<file path="src/rtl/digit_mux_pkg.sv">
// Shared types and constants for the seven-segment digit multiplexing scheduler.
package digit_mux_pkg;

    typedef enum logic {
        BLANK = 1'b0,
        DRIVE = 1'b1
    } mux_state_e;

    localparam int NIBBLE_W = 4;

    // Wide enough for any practical digit count; users slice off NUM_DIGITS bits.
    localparam int MAX_DIGITS = 32;
    localparam logic [MAX_DIGITS-1:0] DIGITS_OFF = '1;

endpackage

</file>
<file path="src/rtl/mux_phase_timer.sv">
// Phase timer shared by the blank and dwell phases: counts up from zero after
// each restart and flags the cycle on which it reaches the phase's last count.
module mux_phase_timer #(
    parameter int CNT_W = 2
) (
    input  logic             clk,
    input  logic             reset,
    input  logic             restart,
    input  logic [CNT_W-1:0] last,
    output logic             done
);

    logic [CNT_W-1:0] cnt_q;

    always_ff @(posedge clk or posedge reset) begin
        if (reset) begin
            cnt_q <= '0;
        end else if (restart) begin
            cnt_q <= '0;
        end else begin
            cnt_q <= cnt_q + CNT_W'(1);
        end
    end

    assign done = (cnt_q == last);

endmodule

</file>
<file path="src/rtl/digit_mux_scheduler.sv">
// Time-multiplexes one shared hex-to-segment decoder across NUM_DIGITS common-anode
// digits. Define DIGIT_MUX_BLANK_EN to insert anti-ghosting blank time before each digit.
module digit_mux_scheduler
    import digit_mux_pkg::*;
#(
    parameter int NUM_DIGITS   = 2,
    parameter int DWELL_CYCLES = 262144,
    parameter int BLANK_CYCLES = 4096
) (
    input  logic                           clk,
    input  logic                           reset,
    input  logic [NIBBLE_W*NUM_DIGITS-1:0] digit_val,
    input  logic [NUM_DIGITS-1:0]          digit_en,
    input  logic                           load,
    output logic                           load_ack,
    output logic [NIBBLE_W-1:0]            active_val,
    output logic [NUM_DIGITS-1:0]          anode_n,
    output logic                           frame_start
);

    localparam int MAX_PHASE = (DWELL_CYCLES > BLANK_CYCLES) ? DWELL_CYCLES : BLANK_CYCLES;
    localparam int CNT_W     = (MAX_PHASE > 1) ? $clog2(MAX_PHASE) : 1;
    localparam int SLOT_W    = $clog2(NUM_DIGITS);
    localparam int VAL_W     = NIBBLE_W * NUM_DIGITS;

    localparam logic [CNT_W-1:0]      DWELL_LAST = CNT_W'(DWELL_CYCLES - 1);
`ifdef DIGIT_MUX_BLANK_EN
    localparam logic [CNT_W-1:0]      BLANK_LAST = CNT_W'(BLANK_CYCLES - 1);
`endif
    localparam logic [SLOT_W-1:0]     SLOT_LAST  = SLOT_W'(NUM_DIGITS - 1);
    localparam logic [NUM_DIGITS-1:0] ALL_OFF    = DIGITS_OFF[NUM_DIGITS-1:0];

    mux_state_e              state_q, state_d;
    logic [SLOT_W-1:0]       slot_q, slot_d, next_slot;
    logic                    start_q;
    logic [VAL_W-1:0]        disp_q, shadow_q;
    logic                    pend_q;
    logic                    restart, done, enter, frame_d, commit;
    logic [CNT_W-1:0]        phase_last;
    logic [NUM_DIGITS-1:0]   anode_d;
    logic [NIBBLE_W-1:0]     active_d;

    mux_phase_timer #(
        .CNT_W(CNT_W)
    ) u_timer (
        .clk    (clk),
        .reset  (reset),
        .restart(restart),
        .last   (phase_last),
        .done   (done)
    );

`ifdef DIGIT_MUX_BLANK_EN
    assign phase_last = (state_q == BLANK) ? BLANK_LAST : DWELL_LAST;
`else
    assign phase_last = DWELL_LAST;
`endif

    assign next_slot = (slot_q == SLOT_LAST) ? '0 : slot_q + SLOT_W'(1);

    // start_q marks the first edge after reset as an entry into slot 0, so the
    // opening frame lines up with every later frame.
    always_comb begin
        state_d = state_q;
        slot_d  = slot_q;
        restart = 1'b0;
        enter   = 1'b0;
        if (start_q) begin
`ifdef DIGIT_MUX_BLANK_EN
            state_d = BLANK;
`else
            state_d = DRIVE;
`endif
            restart = 1'b1;
            enter   = 1'b1;
        end else begin
`ifdef DIGIT_MUX_BLANK_EN
            if (state_q == BLANK) begin
                if (done) begin
                    state_d = DRIVE;
                    restart = 1'b1;
                end
            end else if (done) begin
                state_d = BLANK;
                slot_d  = next_slot;
                restart = 1'b1;
                enter   = 1'b1;
            end
`else
            if (done) begin
                state_d = DRIVE;
                slot_d  = next_slot;
                restart = 1'b1;
                enter   = 1'b1;
            end
`endif
        end
    end

    assign frame_d = enter && (slot_d == '0);
    assign commit  = frame_d && pend_q;

    // Outputs are computed from the state being entered so they can be registered
    // without lagging the FSM by a cycle.
    always_comb begin
        anode_d = ALL_OFF;
        if (state_d == DRIVE && digit_en[slot_d]) begin
            anode_d[slot_d] = 1'b0;
        end
        active_d = active_val;
        if (commit) begin
            active_d = shadow_q[NIBBLE_W-1:0];
        end else if (enter) begin
            active_d = disp_q[slot_d*NIBBLE_W +: NIBBLE_W];
        end
    end

    always_ff @(posedge clk or posedge reset) begin
        if (reset) begin
            state_q     <= BLANK;
            slot_q      <= '0;
            start_q     <= 1'b1;
            disp_q      <= '0;
            shadow_q    <= '0;
            pend_q      <= 1'b0;
            anode_n     <= ALL_OFF;
            active_val  <= '0;
            load_ack    <= 1'b0;
            frame_start <= 1'b0;
        end else begin
            state_q     <= state_d;
            slot_q      <= slot_d;
            start_q     <= 1'b0;
            anode_n     <= anode_d;
            active_val  <= active_d;
            load_ack    <= commit;
            frame_start <= frame_d;
            if (load) begin
                shadow_q <= digit_val;
            end
            if (commit) begin
                disp_q <= shadow_q;
            end
            // A load on the commit edge wins, keeping its new value pending.
            if (load) begin
                pend_q <= 1'b1;
            end else if (commit) begin
                pend_q <= 1'b0;
            end
        end
    end

endmodule

</file>
<file path="config.mk">
export PLATFORM = asap7
export DESIGN_NAME = digit_mux_scheduler
export DESIGN_NICKNAME = d
export VERILOG_FILES = /design/src/rtl/digit_mux_pkg.sv /design/src/rtl/mux_phase_timer.sv /design/src/rtl/digit_mux_scheduler.sv
export SDC_FILE = /design/constraint.sdc
export NUM_CORES = 1
export LEC_CHECK = 0
export BUFFER_PORTS_ARGS = -buffer_cell BUFx2_ASAP7_75t_R
export CORE_MARGIN = 1
export CORE_UTILIZATION = 36
export CORNER = WC
export CTS_CLUSTER_DIAMETER = 40
export DETAILED_ROUTE_END_ITERATION = 12
export PLACE_DENSITY = 0.57
export SYNTH_ARGS = -nofsm -noshare
export SYNTH_HDL_FRONTEND = slang
export SYNTH_SLANG_ARGS = --single-unit
</file>
<file path="constraint.sdc">
# times in ps, capacitances in fF
create_clock -name clk -period 560 [get_ports clk]
set_input_delay 56 -clock clk [delete_from_list [all_inputs] [get_ports clk]]
set_output_delay 56 -clock clk [all_outputs]
set_load 2 [all_outputs]
</file>
### Word-level counts from Yosys, hierarchy flattened

Index checks and enable logic that the tools add are counted.

| word-level totals | value |
|---|---|
| bits in registers | 46 |
| bits of input ports | 13 |
| output and inout port bits | 8 |
| logic and storage cells | 42 |

| operators by class | value |
|---|---|
| add/subtract/negate cells | 2 |
| $lt $le $gt $ge | 2 |
| eq/ne operators | 1 |
| shift-type cells | 1 |
| muxes and demuxes | 17 |
| bitwise operators | 2 |
| reduce and logical (&&, ||, !) cells | 6 |

Operators by type and width:

| operator | count |
|---|---|
| $add A18 B1 Y18 const B | 1 |
| $eq A18 B18 Y1 const B | 1 |
| $mux W18 | 1 |
| $mux W1 | 12 |
| $mux W4 | 2 |
| $shiftx A8 B4 Y4 | 1 |
| $logic_and A1 B1 Y1 | 4 |
| $reduce_bool A2 Y1 | 2 |
| $lt A1 B2 Y1 const B | 1 |
| $mux W2 | 1 |
| $not A2 Y2 | 1 |
| $add A1 B1 Y1 const B | 1 |
| $demux W1 S1 | 1 |
| $ge A1 B1 Y1 const B | 1 |
| $not A1 Y1 | 1 |

### Depth between registers and ports, before layout

Gate-level depths: netlist (run 1).

| logic depth | value |
|---|---|
| word-level depth | 10 |
| gate-level depth with buffers | 8 |
| depth with buffers taken out | 6 |

### Modules after synthesis

From an unflattened synthesis (run 1), not the netlist that was laid out.

| second synthesis, totals | value |
|---|---|
| cell total of the unflattened synthesis | 246 |
| area, all modules | 37.485 um^2 |

By module, submodules not included:

| module | instances | cells each | area an instance (um^2) |
|---|---|---|---|
| digit_mux_scheduler | 1 | 144 | 21.097 |
| mux_phase_timer | 1 | 102 | 16.388 |

### Worst setup path after synthesis (run 1)

OpenSTA, ideal clock, no wires.

| timing | value |
|---|---|
| path type | register -> register |
| start | register u_timer.cnt_q[0] |
| end | register active_val[3] |
| arrival time | 445.4 ps |
| data required time | 524.5 ps |
| setup slack | 79.1 ps |
| cell stages (with the launch flop) | 9 |
| buffers on the path | 3 |
| cell sequence | DFFASRHQNx1 > OR4x1 > BUFx6f > OR3x2 > OA22x2 > BUFx6f > NOR2x2 > BUFx12f > AO221x2 |

| on the way | value |
|---|---|
| longest elaborated chain between the ends | 7 |
| elaborated cells between the ends (all ways) | 12 |

Ends and longest elaborated chain:

| what | RTL line | source |
|---|---|---|
| start: declaration | mux_phase_timer.sv:13 | `logic [CNT_W-1:0] cnt_q;` |
| start signal: assignment | mux_phase_timer.sv:21 | `cnt_q <= cnt_q + CNT_W'(1);` |
| $eq A18 B18 Y1 * | mux_phase_timer.sv:25 | `assign done = (cnt_q == last);` |
| $mux W1 | digit_mux_scheduler.sv:90 | `if (done) begin` |
| $mux W1 | digit_mux_scheduler.sv:68 | `if (start_q) begin` |
| $not A1 Y1 | digit_mux_scheduler.sv:100 | `assign frame_d = enter && (slot_d == '0);` |
| $logic_and A1 B1 Y1 * | digit_mux_scheduler.sv:100 |  |
| $logic_and A1 B1 Y1 * | digit_mux_scheduler.sv:101 | `assign commit = frame_d && pend_q;` |
| net commit | digit_mux_scheduler.sv:38 | `logic restart, done, enter, frame_d, commit;` |
| $mux W4 / $reduce_bool A2 Y1 (equally long branches) | -- |  |
| end signal: assignment | digit_mux_scheduler.sv:135 | `active_val <= active_d;` |
| end: declaration | digit_mux_scheduler.sv:16 | `output logic [NIBBLE_W-1:0] active_val,` |

The timed path passes the listed nets; every way through them passes the cells marked *. The select of a mux whose other input is x is not followed.
A chain may end at the register's enable or synchronous reset.

### Final worst setup path (run 1)

| timing | value |
|---|---|
| start | register u_timer.cnt_q[0] |
| end | register active_val[2] |

| on the way | value |
|---|---|
| longest elaborated chain between the ends | 7 |
| elaborated cells between the ends (all ways) | 12 |

Ends and longest elaborated chain:

| what | RTL line |
|---|---|
| $eq A18 B18 Y1 * | mux_phase_timer.sv:25 |
| parallel branches: the longest is 6 deep, another holds $shiftx A8 B4 Y4 | -- |

Mark *: on every way between the ends. The select of a mux whose other input is x is not followed.

==> results of run 1 <==
## per-layer routing
metal	global-route usage, %	vias to the layer above	wire length (microns)
M1	-	801	-
M2	10.67	1155	201
M6	0	0	0
M7	0	-	0
M5	1.786	0	15
M3	10.39	67	257
M4	1.873	17	32
## Yosys cell counts (2+ instances only)
| library cell | n |
|---|---|
| OR3x1 | 10 |
| OAI21x1 | 6 |
| BUFx6f | 3 |
| BUFx2 | 5 |
| AND2x2 | 8 |
| OA211x2 | 4 |
| OR5x2 | 2 |
| OR2x4 | 2 |
| XOR2x2 | 5 |
| NOR2x1 | 4 |
| OR4x1 | 4 |
| OR2x2 | 3 |
| NAND2x1 | 18 |
| INVx1 | 23 |
| OA21x2 | 20 |
| AO221x2 | 4 |
| NOR3x1 | 2 |
| AND3x1 | 15 |
| AOI21x1 | 5 |
| AO21x1 | 8 |
| DFFASRHQNx1 | 46 |
## final cells by class
type,count,area (sq um),share of cell area [%]
Sequential cell,46,17.44,44.58
Inverter,25,1.152,2.944
Timing Repair Buffer,33,2.420,6.187
Clock buffer,8,0.8165,2.087
Tap cell,70,2.041,5.218
Multi-Input combinational cell,127,13.19,33.73
Tie cell,47,2.056,5.255
## worst max path at each step
stage                     slack (ps)                         to  cells after the start                       start
after detailed placement          55  active_val[2]$_DFFE_PP0P_                      5  u_timer.cnt_q[0]$_DFF_PP0_
after floorplan                   79  active_val[3]$_DFFE_PP0P_                      8  u_timer.cnt_q[0]$_DFF_PP0_
after CTS                         48  active_val[2]$_DFFE_PP0P_                      5  u_timer.cnt_q[0]$_DFF_PP0_
after global routing              28  active_val[1]$_DFFE_PP0P_                      5  u_timer.cnt_q[0]$_DFF_PP0_
final                             46  active_val[2]$_DFFE_PP0P_                      5  u_timer.cnt_q[0]$_DFF_PP0_
after global placement            65  active_val[0]$_DFFE_PP0P_                      5  u_timer.cnt_q[0]$_DFF_PP0_
## through the flow
| stage | setup WS (ps) | util [%] | area (sq um) | hold WS, ps | power, mW |
|---|---|---|---|---|---|
| floorplan | 79.14 | - | 34.89 | 70.85 | 0.08512 |
| global placement | 65.04 | 42.00 | 37.72 | 84.73 | 0.08838 |
| detailed placement | 55.38 | 42.00 | 37.72 | 84.69 | 0.08861 |
| CTS | 47.57 | 43.56 | 39.12 | 6.418 | 0.1308 |
| global route | 28.32 | 43.56 | 39.12 | 2.311 | 0.1342 |
| finish | 46.35 | 43.56 | 39.12 | 5.758 | 0.1292 |
## logic make-up after synthesis
| logic type | share of synthesized area, % |
|---|---|
| AO/OA/AOI/OAI | 16.03 |
| XOR/XNOR | 3.454 |
| buffers and inverters | 6.687 |
| flip-flops | 52.97 |
| other | 0.2657 |
| AND/OR/NAND/NOR | 20.59 |
## timing repair
item	4_1_cts	5_1_grt
hold buffers	8	0
setup endpoints to repair	0	0
endpoints found under the hold margin	8	0
## critical path: cells and delay by family, from the launching register on
| kind | cells | cell delay (ps) |
|---|---|---|
| flops | 1 | 129 |
| compound gates | 2 | 136 |
| simple gates | 3 | 219 |
## registers in the layout (all words and copies together) (netlist names)
register       count
disp_q             8
start_q            1
load_ack           1
u_timer.cnt_q     18
state_q            1
slot_q             1
pend_q             1
active_val         4
anode_n            2
shadow_q           8
frame_start        1
## cells in the final DEF (no fill, tap or decap), types with 6 or more instances in the layout
cell type / Yosys / layout
AND2x2: 8 / 8
INVx1: 23 / 22
NAND2x1: 18 / 18
AND3x1: 15 / 15
BUFx2: 5 / 38
OA21x2: 20 / 20
DFFASRHQNx1: 46 / 46
TIEHIx1: 1 / 46
AO21x1: 8 / 8
OR3x1: 10 / 10
OAI21x1: 6 / 6
## power groups by stage
stage	logic [mW]	clock network (mW)	registers, mW
floorplan	0.0186	0	0.0665
global placement	0.0211	0	0.0672
global route	0.0234	0.0449	0.0659
detailed placement	0.0212	0	0.0674
CTS	0.0220	0.0432	0.0655
finish	0.0218	0.0419	0.0655
==> run_results.csv, run 1 <==
group,metric,value,unit
cts,cts_resized,0,
grt,grtUsageTotal,5.048,%
outcome,status,"complete, no violations",
timing,fmax,1.947,GHz
power,swShare,29.40,%
cts,cts_buffer_depth,2,
synthesis,synthDominantCellAreaShare,52.97,%
floorplanning,die_x,11.56,microns
cts,htree_levels,2,
placed_design,dp_hpwl,371.7,microns
grt,first_global_vias,1997,
detailed_routing,ant_nets,0,
power,vdd_drop_max,0.8782,mV
floorplanning,rows,35,
final_layout,nFillCells,498,
timing,slew_headroom,30.91,%
setup_path,critPathArrivalTime,571,ps
setup_path,crit_path_start_kind,"flip-flop",
setup_path,max_stage_delay,129,ps
hold_path,holdCritPathClass,"in2async",
floorplanning,core,89.81,sq um
synthesis,yosys.area.top_type,"DFFASRHQNx1",
setup_path,cp.required,617,ps
synthesis,netlist_top_cells_area,"DFFASRHQNx1, OA21x2, NAND2x1",
timing,setup_viol,0,
final_layout,fin_nets,298,
floorplanning,start_util,36.66,%
synthesis,ys_warn_count,1,
synthesis,ys_seq_area_share,52.97,%
final_layout,fin_cells,356,
timing,min_period_over_period,91.72,%
synthesis,syn-instance-count,209,
timing,period_needed,513.6,ps
timing,finClkSkew,8.842,ps
cts,root_buffer,"BUFx2",
job,maxCapViolCount,0,
cts,post-cts-setup-buffer-count,0,
placed_design,port_buffers,20,
setup_path,timing.rr.start,"u_timer.cnt_q[0]$_DFF_PP0_",
power,power.density,3303,mW/mm^2
synthesis,syn-mean-instance-area,0.1575,sq um
setup_path,r2r-end,"active_val[2]$_DFFE_PP0P_",
power,internal_power,0.09087,mW
final_layout,diodes,0,
power,p_seq_share,50.7,%
cts,cts_tree,"built",
timing,worstMarginPinSlew,221.1,ps
final_layout,drive_gt1_share,33.92,%
timing,tns,0,ps
setup_path,rrSetupSlack,46,ps
detailed_routing,wl_per_cell,1.424,microns
setup_path,crit_fanout,13,
synthesis,ys_ff_latch,46,
power,p_clk_share,32.4,%
timing,rsz0062_at_grt,"false",
power,p_leak,341.4,nW
setup_path,path_class,"reg2reg",
cts,clk_pin_slew,60,ps
floorplanning,die_area,133.7,sq um
cts,cts_buffers,5,
detailed_routing,drt-total-wl,507,microns
grt,grt-ovfl-total,0,
detailed_routing,drc,0,
synthesis,ys_types,33,
placed_design,routabilityCongestion,0.4994,
synthesis,synth-main-ff-cell,"DFFASRHQNx1",
floorplanning,fp.dieH,11.56,microns
detailed_routing,num_vias,2040,
detailed_routing,drt_iter0_markers,74,
setup_path,worstSetupEndpointType,"flip-flop",
synthesis,syn_area,32.92,sq um
power,combPwrFrac,16.9,%
grt,grt_pass1_wl,894,microns
setup_path,cp_slowest_cell,"DFFASRHQNx1",
grt,grt_max_degree,27,
detailed_routing,first_pass_iters,2,
floorplanning,pin_count,21,
timing,finalHoldViolCount,0,
placed_design,dp_cells,340,
detailed_routing,routed_via_density,5.730,
synthesis,async_flop_share,100.0,%
cts,clkLatencyLatePin,82,ps
timing,finalMaxSlewViolations,0,
final_layout,area_growth,18.82,%
cts,clkSinkCount,46,
setup_path,r2r_cells,5,
power,switchingPower,0.03799,mW
setup_path,worstPathCellList,"OR4x1 -> OR3x2 -> OA22x2 -> NOR2x2 -> AO221x2",
(Power assumes the default switching activity.)
==> run 2: changes to the inputs <==
--- a/config.mk
+++ b/config.mk
@@ -7,11 +7,11 @@
 export LEC_CHECK = 0
 export BUFFER_PORTS_ARGS = -buffer_cell BUFx2_ASAP7_75t_R
 export CORE_MARGIN = 1
-export CORE_UTILIZATION = 36
+export CORE_UTILIZATION = 44
 export CORNER = WC
 export CTS_CLUSTER_DIAMETER = 40
 export DETAILED_ROUTE_END_ITERATION = 12
-export PLACE_DENSITY = 0.57
+export PLACE_DENSITY = 0.66
 export SYNTH_ARGS = -nofsm -noshare
 export SYNTH_HDL_FRONTEND = slang
 export SYNTH_SLANG_ARGS = --single-unit
==> run 2 against run 1 <==
Sequential power is essentially flat. Setup slack gained 18 ps. Core utilization grew 11 points. Non-clock buffer count grew 1. Cell area shrank 0.41%. Sequential cell count is the same. Global-route usage grew 0.82 points. Routed wire length shrank 0.39%. Die area shrank 15%. Critical path type unchanged. Largest cell class unchanged. Highest routed layer unchanged.
==> run_results.csv, run 2 (synthesized netlist as in run 1, its figures left out) <==
group,metric,value,unit
outcome,status,"complete, no violations",
setup_path,max_stage_delay,122,ps
detailed_routing,drc,0,
placed_design,dpl-instance-area,37.49,sq um
final_layout,largest_register_ffs,18,
power,power.density,3315,mW/mm^2
setup_path,rrSetupSlack,65,ps
timing,period_needed,495.2,ps
setup_path,crit_fanout,13,
timing,finalMaxSlewViolations,0,
grt,first_global_vias,1890,
power,vdd_drop_max,0.9883,mV
grt,grt-ovfl-total,0,
grt,grtUsageTotal,5.868,%
floorplanning,die_x,10.65,microns
setup_path,worstSetupEndpointType,"flip-flop",
setup_path,path_delay_family,"simple AND/OR/NAND/NOR gates",
final_layout,final_cell_mix,"DFFASRHQNx1, TIEHIx1, BUFx2",
timing,tns,0,ps
detailed_routing,drt_iter0_markers,60,
floorplanning,start_util,45.81,%
timing,rsz0062_at_grt,"false",
placed_design,pre_cts_ws,70.17,ps
final_layout,design_area,38.96,sq um
cts,clkLatencyLatePin,82,ps
setup_path,path_class,"reg2reg",
detailed_routing,first_pass_iters,4,
floorplanning,core,71.86,sq um
final_layout,reg_top3,"u_timer.cnt_q: 18 flops, disp_q: 8 flops, shadow_q: 8 flops",
cts,clk_pin_slew,62,ps
floorplanning,pin_count,21,
detailed_routing,drt-total-wl,505,microns
timing,slew_headroom,31.97,%
final_layout,diodes,0,
grt,grt_pass1_wl,847,microns
timing,min_period_over_period,88.43,%
setup_path,r2r-end,"active_val[1]$_DFFE_PP0P_",
hold_path,holdCritPathClass,"in2reg",
cts,cts_resized,0,
setup_path,crit_start,"u_timer.cnt_q[12]$_DFF_PP0_",
setup_path,timing.rr.start,"u_timer.cnt_q[12]$_DFF_PP0_",
cts,htree_levels,2,
final_layout,final_util,54.21,%
detailed_routing,routed_via_density,5.920,
final_layout,fin_nets,299,
timing,fmax,2.019,GHz
cts,clkSinkCount,46,
cts,post-cts-setup-buffer-count,0,
detailed_routing,ant_nets,0,
setup_path,cp.required,616,ps
final_layout,nFillCells,393,
setup_path,critPathArrivalTime,551,ps
cts,cts_tree,"built",
placed_design,dp_cells,332,
job,maxCapViolCount,0,
timing,finalHoldViolCount,0,
timing,worstMarginPinSlew,217.7,ps
setup_path,crit_end,"active_val[1]$_DFFE_PP0P_",
power,power,0.1292,mW
setup_path,worstPathCellList,"OR4x1 -> OR5x1 -> OA22x2 -> NOR2x2 -> AO221x2",
grt,grt_max_degree,26,
final_layout,area_growth,18.33,%
floorplanning,fp.dieH,10.65,microns
final_layout,drive_gt1_share,34.15,%
timing,setup_viol,0,
floorplanning,die_area,113.4,sq um
power,p_leak,342.4,nW
setup_path,crit_path_start_kind,"flip-flop",
placed_design,routabilityCongestion,0.5497,
cts,root_buffer,"BUFx2",
timing,whs,8.043,ps
setup_path,cp_slowest_cell,"DFFASRHQNx1",
final_layout,largest_register,"u_timer.cnt_q",
cts,cts_buffers,5,
setup_path,crit_buf_inv,0,
setup_path,path_depth,5,
floorplanning,rows,31,
timing,worst_slack,64.78,ps
detailed_routing,wl_per_cell,1.447,microns
timing,finClkSkew,9.628,ps
placed_design,port_buffers,20,
placed_design,dp_hpwl,368.7,microns
detailed_routing,num_vias,2066,
cts,cts_buffer_depth,2,
final_layout,fin_cells,349,
setup_path,r2r_cells,5,
[run 2: changes by cell type in the layout (fill, tap and decap cells not counted)]
cell	before	now
BUFx2	38	39
[run 2: how the worst min path moves through the flow]
stage / startpoint / slack [ps] / cells after the start / end
global placement: shadow_q[6]$_DFFE_PP0P_ / 85 / 1 / disp_q[6]$_DFFE_PP0P_
finish: digit_en[1] / 8 / 3 / anode_n[1]$_DFF_PP1_
detailed placement: shadow_q[5]$_DFFE_PP0P_ / 85 / 1 / disp_q[5]$_DFFE_PP0P_
CTS: digit_en[1] / 6 / 3 / anode_n[1]$_DFF_PP1_
global route: digit_en[1] / 1 / 3 / anode_n[1]$_DFF_PP1_
floorplan: digit_val[0] / 71 / 1 / shadow_q[0]$_DFFE_PP0P_
[run 2: repair_timing]
action	in CTS	in global routing
hold buffers	9	0
endpoints found under the setup margin	0	0
endpoints found under the hold margin	19	0
[run 2: final cells by class]
cell class	instances	area (sq um)	area share, %
clock buffer	8	0.8165	2.096
multi-input combinational	127	13.19	33.87
tie	47	2.056	5.277
timing repair buffer	34	2.493	6.400
sequential	46	17.44	44.76
inverter	25	1.152	2.957
tap	62	1.808	4.641
[run 2: report_power, final]
| group | total [mW] | switching (mW) | leakage (nW) | internal [mW] |
|---|---|---|---|---|
| sequential | 0.0655 | 0.00388 | 107 | 0.0615 |
| combinational | 0.0218 | 0.0113 | 222 | 0.0103 |
| clock | 0.0418 | 0.0227 | 13.2 | 0.0191 |
[run 2: metal layers]
| layer | up-vias | global-route usage, % | wire length, microns |
|---|---|---|---|
| M6 | 0 | 0 | 0 |
| M7 | - | 0 | 0 |
| M4 | 15 | 1.659 | 41 |
| M1 | 803 | - | - |
| M2 | 1153 | 13.04 | 192 |
| M5 | 0 | 2.063 | 13 |
| M3 | 95 | 11.91 | 257 |
[run 2: worst reg2reg max path, stage delays in order, from the launching register on]
cell,delay (ps)
DFFASRHQNx1,122
OR4x1,83
OR5x1,76
OA22x2,66
NOR2x2,54
AO221x2,68
==> run 3: changes to the inputs <==
--- a/config.mk
+++ b/config.mk
@@ -5,6 +5,7 @@
 export SDC_FILE = /design/constraint.sdc
 export NUM_CORES = 1
 export LEC_CHECK = 0
+export ABC_AREA = 1
 export BUFFER_PORTS_ARGS = -buffer_cell BUFx2_ASAP7_75t_R
 export CORE_MARGIN = 1
 export CORE_UTILIZATION = 44
==> run 3 against run 2 <==
Register-to-register slack got worse by 32 ps. Fmax decreased by 6.1%. Highest routed layer unchanged. Clock power about the same. Area after synthesis increased by 0.40%. Global-route usage increased by 0.092 points. Total power decreased by 2.2%.
==> run_results.csv, run 3 <==
group,metric,value,unit
synthesis,syn-instance-count,218,
grt,busiest_layer,"M2",
setup_path,crit_path_start_kind,"flip-flop",
grt,grt_util_m4,2.416,%
timing,finClkSkew,8.301,ps
floorplanning,core,72.32,sq um
cts,clkSinkCount,46,
power,power.density,3204,mW/mm^2
timing,whs,10.95,ps
grt,gr-usage-m2,14.52,%
detailed_routing,wl_per_cell,1.363,microns
setup_path,crit_top_cell,"NOR2x2",
synthesis,syn_area,33.05,sq um
synthesis,synth_most_common_cell,"DFFASRHQNx1",
synthesis,synthDominantCellAreaShare,52.76,%
grt,grt_pass1_wl,862,microns
setup_path,cp.required,617,ps
final_layout,largest_register_ffs,18,
timing,setup_viol,0,
cts,htree_levels,2,
synthesis,ys_ff_latch,46,
detailed_routing,routed_via_density,5.546,
synthesis,yosys.area.top_type,"DFFASRHQNx1",
floorplanning,start_util,45.71,%
hold_path,holdCritPathClass,"in2reg",
setup_path,critPathArrivalTime,584,ps
final_layout,diodes,0,
floorplanning,die_area,113.8,sq um
placed_design,port_buffers,20,
timing,period_needed,527.6,ps
final_layout,fin_nets,311,
detailed_routing,first_pass_iters,2,
detailed_routing,drc,0,
final_layout,reg_top3,"u_timer.cnt_q: 18 flops, disp_q: 8 flops, shadow_q: 8 flops",
detailed_routing,drt_iter0_markers,59,
floorplanning,die_x,10.67,microns
floorplanning,rows,31,
synthesis,ys_warn_count,1,
synthesis,async_flop_share,100.0,%
cts,cts_tree,"built",
setup_path,path_class,"reg2reg",
timing,rsz0062_at_grt,"false",
setup_path,worstSetupEndpointType,"flip-flop",
final_layout,nFillCells,376,
detailed_routing,ant_nets,0,
grt,grtUsagem3,10.72,%
final_layout,area_growth,19.32,%
job,maxCapViolCount,0,
cts,clk_pin_slew,61,ps
cts,cts_resized,0,
timing,finalHoldViolCount,0,
detailed_routing,drt-total-wl,492,microns
final_layout,drive_gt1_share,21.74,%
setup_path,crit_fanout,14,
grt,grtUsageTotal,5.960,%
grt,grt_max_degree,25,
synthesis,syn-mean-instance-area,0.1516,sq um
floorplanning,pin_count,21,
synthesis,netlist_top_cells_area,"DFFASRHQNx1, NOR2x1, AND3x1",
timing,finalMaxSlewViolations,0,
timing,min_period_over_period,94.21,%
outcome,status,"complete, no violations",
cts,root_buffer,"BUFx2",
grt,first_global_vias,1867,
timing,slew_headroom,48.29,%
final_layout,largest_register,"u_timer.cnt_q",
setup_path,max_stage_delay,119,ps
cts,cts_buffer_depth,2,
cts,cts_buffers,5,
setup_path,rrSetupSlack,32,ps
power,p_leak,325.2,nW
timing,worstMarginPinSlew,165.5,ps
synthesis,ys_seq_area_share,52.76,%
detailed_routing,num_vias,2002,
synthesis,synth-main-ff-cell,"DFFASRHQNx1",
synthesis,ys_types,27,
timing,fmax,1.895,GHz
power,vdd_drop_max,1.079,mV
placed_design,routabilityCongestion,0.5065,
setup_path,cp_slowest_cell,"DFFASRHQNx1",
placed_design,dp_hpwl,375.1,microns
timing,tns,0,ps
floorplanning,fp.dieH,10.67,microns
grt,grt-ovfl-total,0,
synthesis,synthTopCellsByCount,"DFFASRHQNx1, NOR2x1, INVx1",
cts,clkLatencyLatePin,82,ps
setup_path,worstPathCellList,"NOR2x2 -> NAND2x2 -> NOR2x2 -> NAND2x2 -> NOR2x2 -> AOI21x1 -> OAI21x1 -> NOR2x2 -> AOI21x1 -> AOI21x1",
final_layout,final_cell_mix,"DFFASRHQNx1, TIEHIx1, BUFx2",
==> run 3: cell types whose count changed after synthesis, moves of 4 or more <==
cell and delta:
OAI21x1 +6, NOR2x2 +5, INVx1 +6, AO221x2 -4
AND3x1 +5, AND2x2 -5, OA211x2 -4, AOI21x1 +5
OA21x2 -18, NOR2x1 +27, XOR2x2 -4
==> run 3: worst paths after layout <==
check	from	endpoint	cells after the start
worst max-delay path	u_timer.cnt_q[0]$_DFF_PP0_	active_val[2]$_DFFE_PP0P_	10
worst min-delay path	digit_en[1]	anode_n[1]$_DFF_PP1_	3
worst max register to register	u_timer.cnt_q[0]$_DFF_PP0_	active_val[2]$_DFFE_PP0P_	10
worst min register to register	disp_q[3]$_DFFE_PP0P_	disp_q[3]$_DFFE_PP0P_	1
max in group asynchronous	reset	active_val[1]$_DFFE_PP0P_	4
min in group asynchronous	reset	u_timer.cnt_q[12]$_DFF_PP0_	3
==> run 3: report_power, final <==
part | internal [mW] | leakage [nW] | switching (mW)
sequential | 0.0592 | 101 | 0.00401
clock | 0.0191 | 13.2 | 0.0225
combinational | 0.00894 | 211 | 0.0123
total | 0.0872 | 325 | 0.0388
==> run 3: timing repair <==
action | 4_1_cts | 5_1_grt
setup buffers | 0 | 0
endpoints found under the hold margin | 8 | 6
hold buffers | 8 | 1
==> run 3: layout make-up <==
| class | count | area [sq um] | area share [%] |
|---|---|---|---|
| Inverter | 30 | 1.341 | 3.401 |
| Sequential cell | 46 | 17.44 | 44.21 |
| Tap cell | 62 | 1.808 | 4.584 |
| Clock buffer | 8 | 0.8165 | 2.070 |
| Multi-Input combinational cell | 134 | 13.50 | 34.23 |
| Timing Repair Buffer | 34 | 2.479 | 6.285 |
| Tie cell | 47 | 2.056 | 5.213 |
==> run 3: worst max-delay path: cells and delay by family (launching register included) <==
family	cells	cell delay, ps
AND/OR/NAND/NOR	6	245
flip-flops	1	119
AO/OA/AOI/OAI	4	134
==> run 3: routing by layer <==
layer / vias up / routed length (microns)
M5: 0 / 13
M7: - / 0
M4: 12 / 39
M1: 798 / -
M6: 0 / 0
M2: 1118 / 208
M3: 74 / 230
==> run 3: cells by family after synthesis <==
logic type      share of synthesized area, %
simple gates                           27.66
flops                                  52.76
compound gates                         12.22
buf+inv                                6.131
xor+xnor                              0.9704
other cells                           0.2647
==> run 3: stage by stage <==
step	util, %	total power [mW]	cell area [sq um]	std cells	setup WS (ps)
2_1_floorplan	-	0.08209	35.02	263	65.47
3_3_place_gp	52.50	0.08567	37.97	344	51.00
3_5_place_dp	52.50	0.08584	37.97	344	40.08
4_1_cts	54.44	0.1273	39.37	360	35.87
5_1_grt	54.54	0.1311	39.44	361	10.33
6_report	54.54	0.1264	39.44	361	32.42
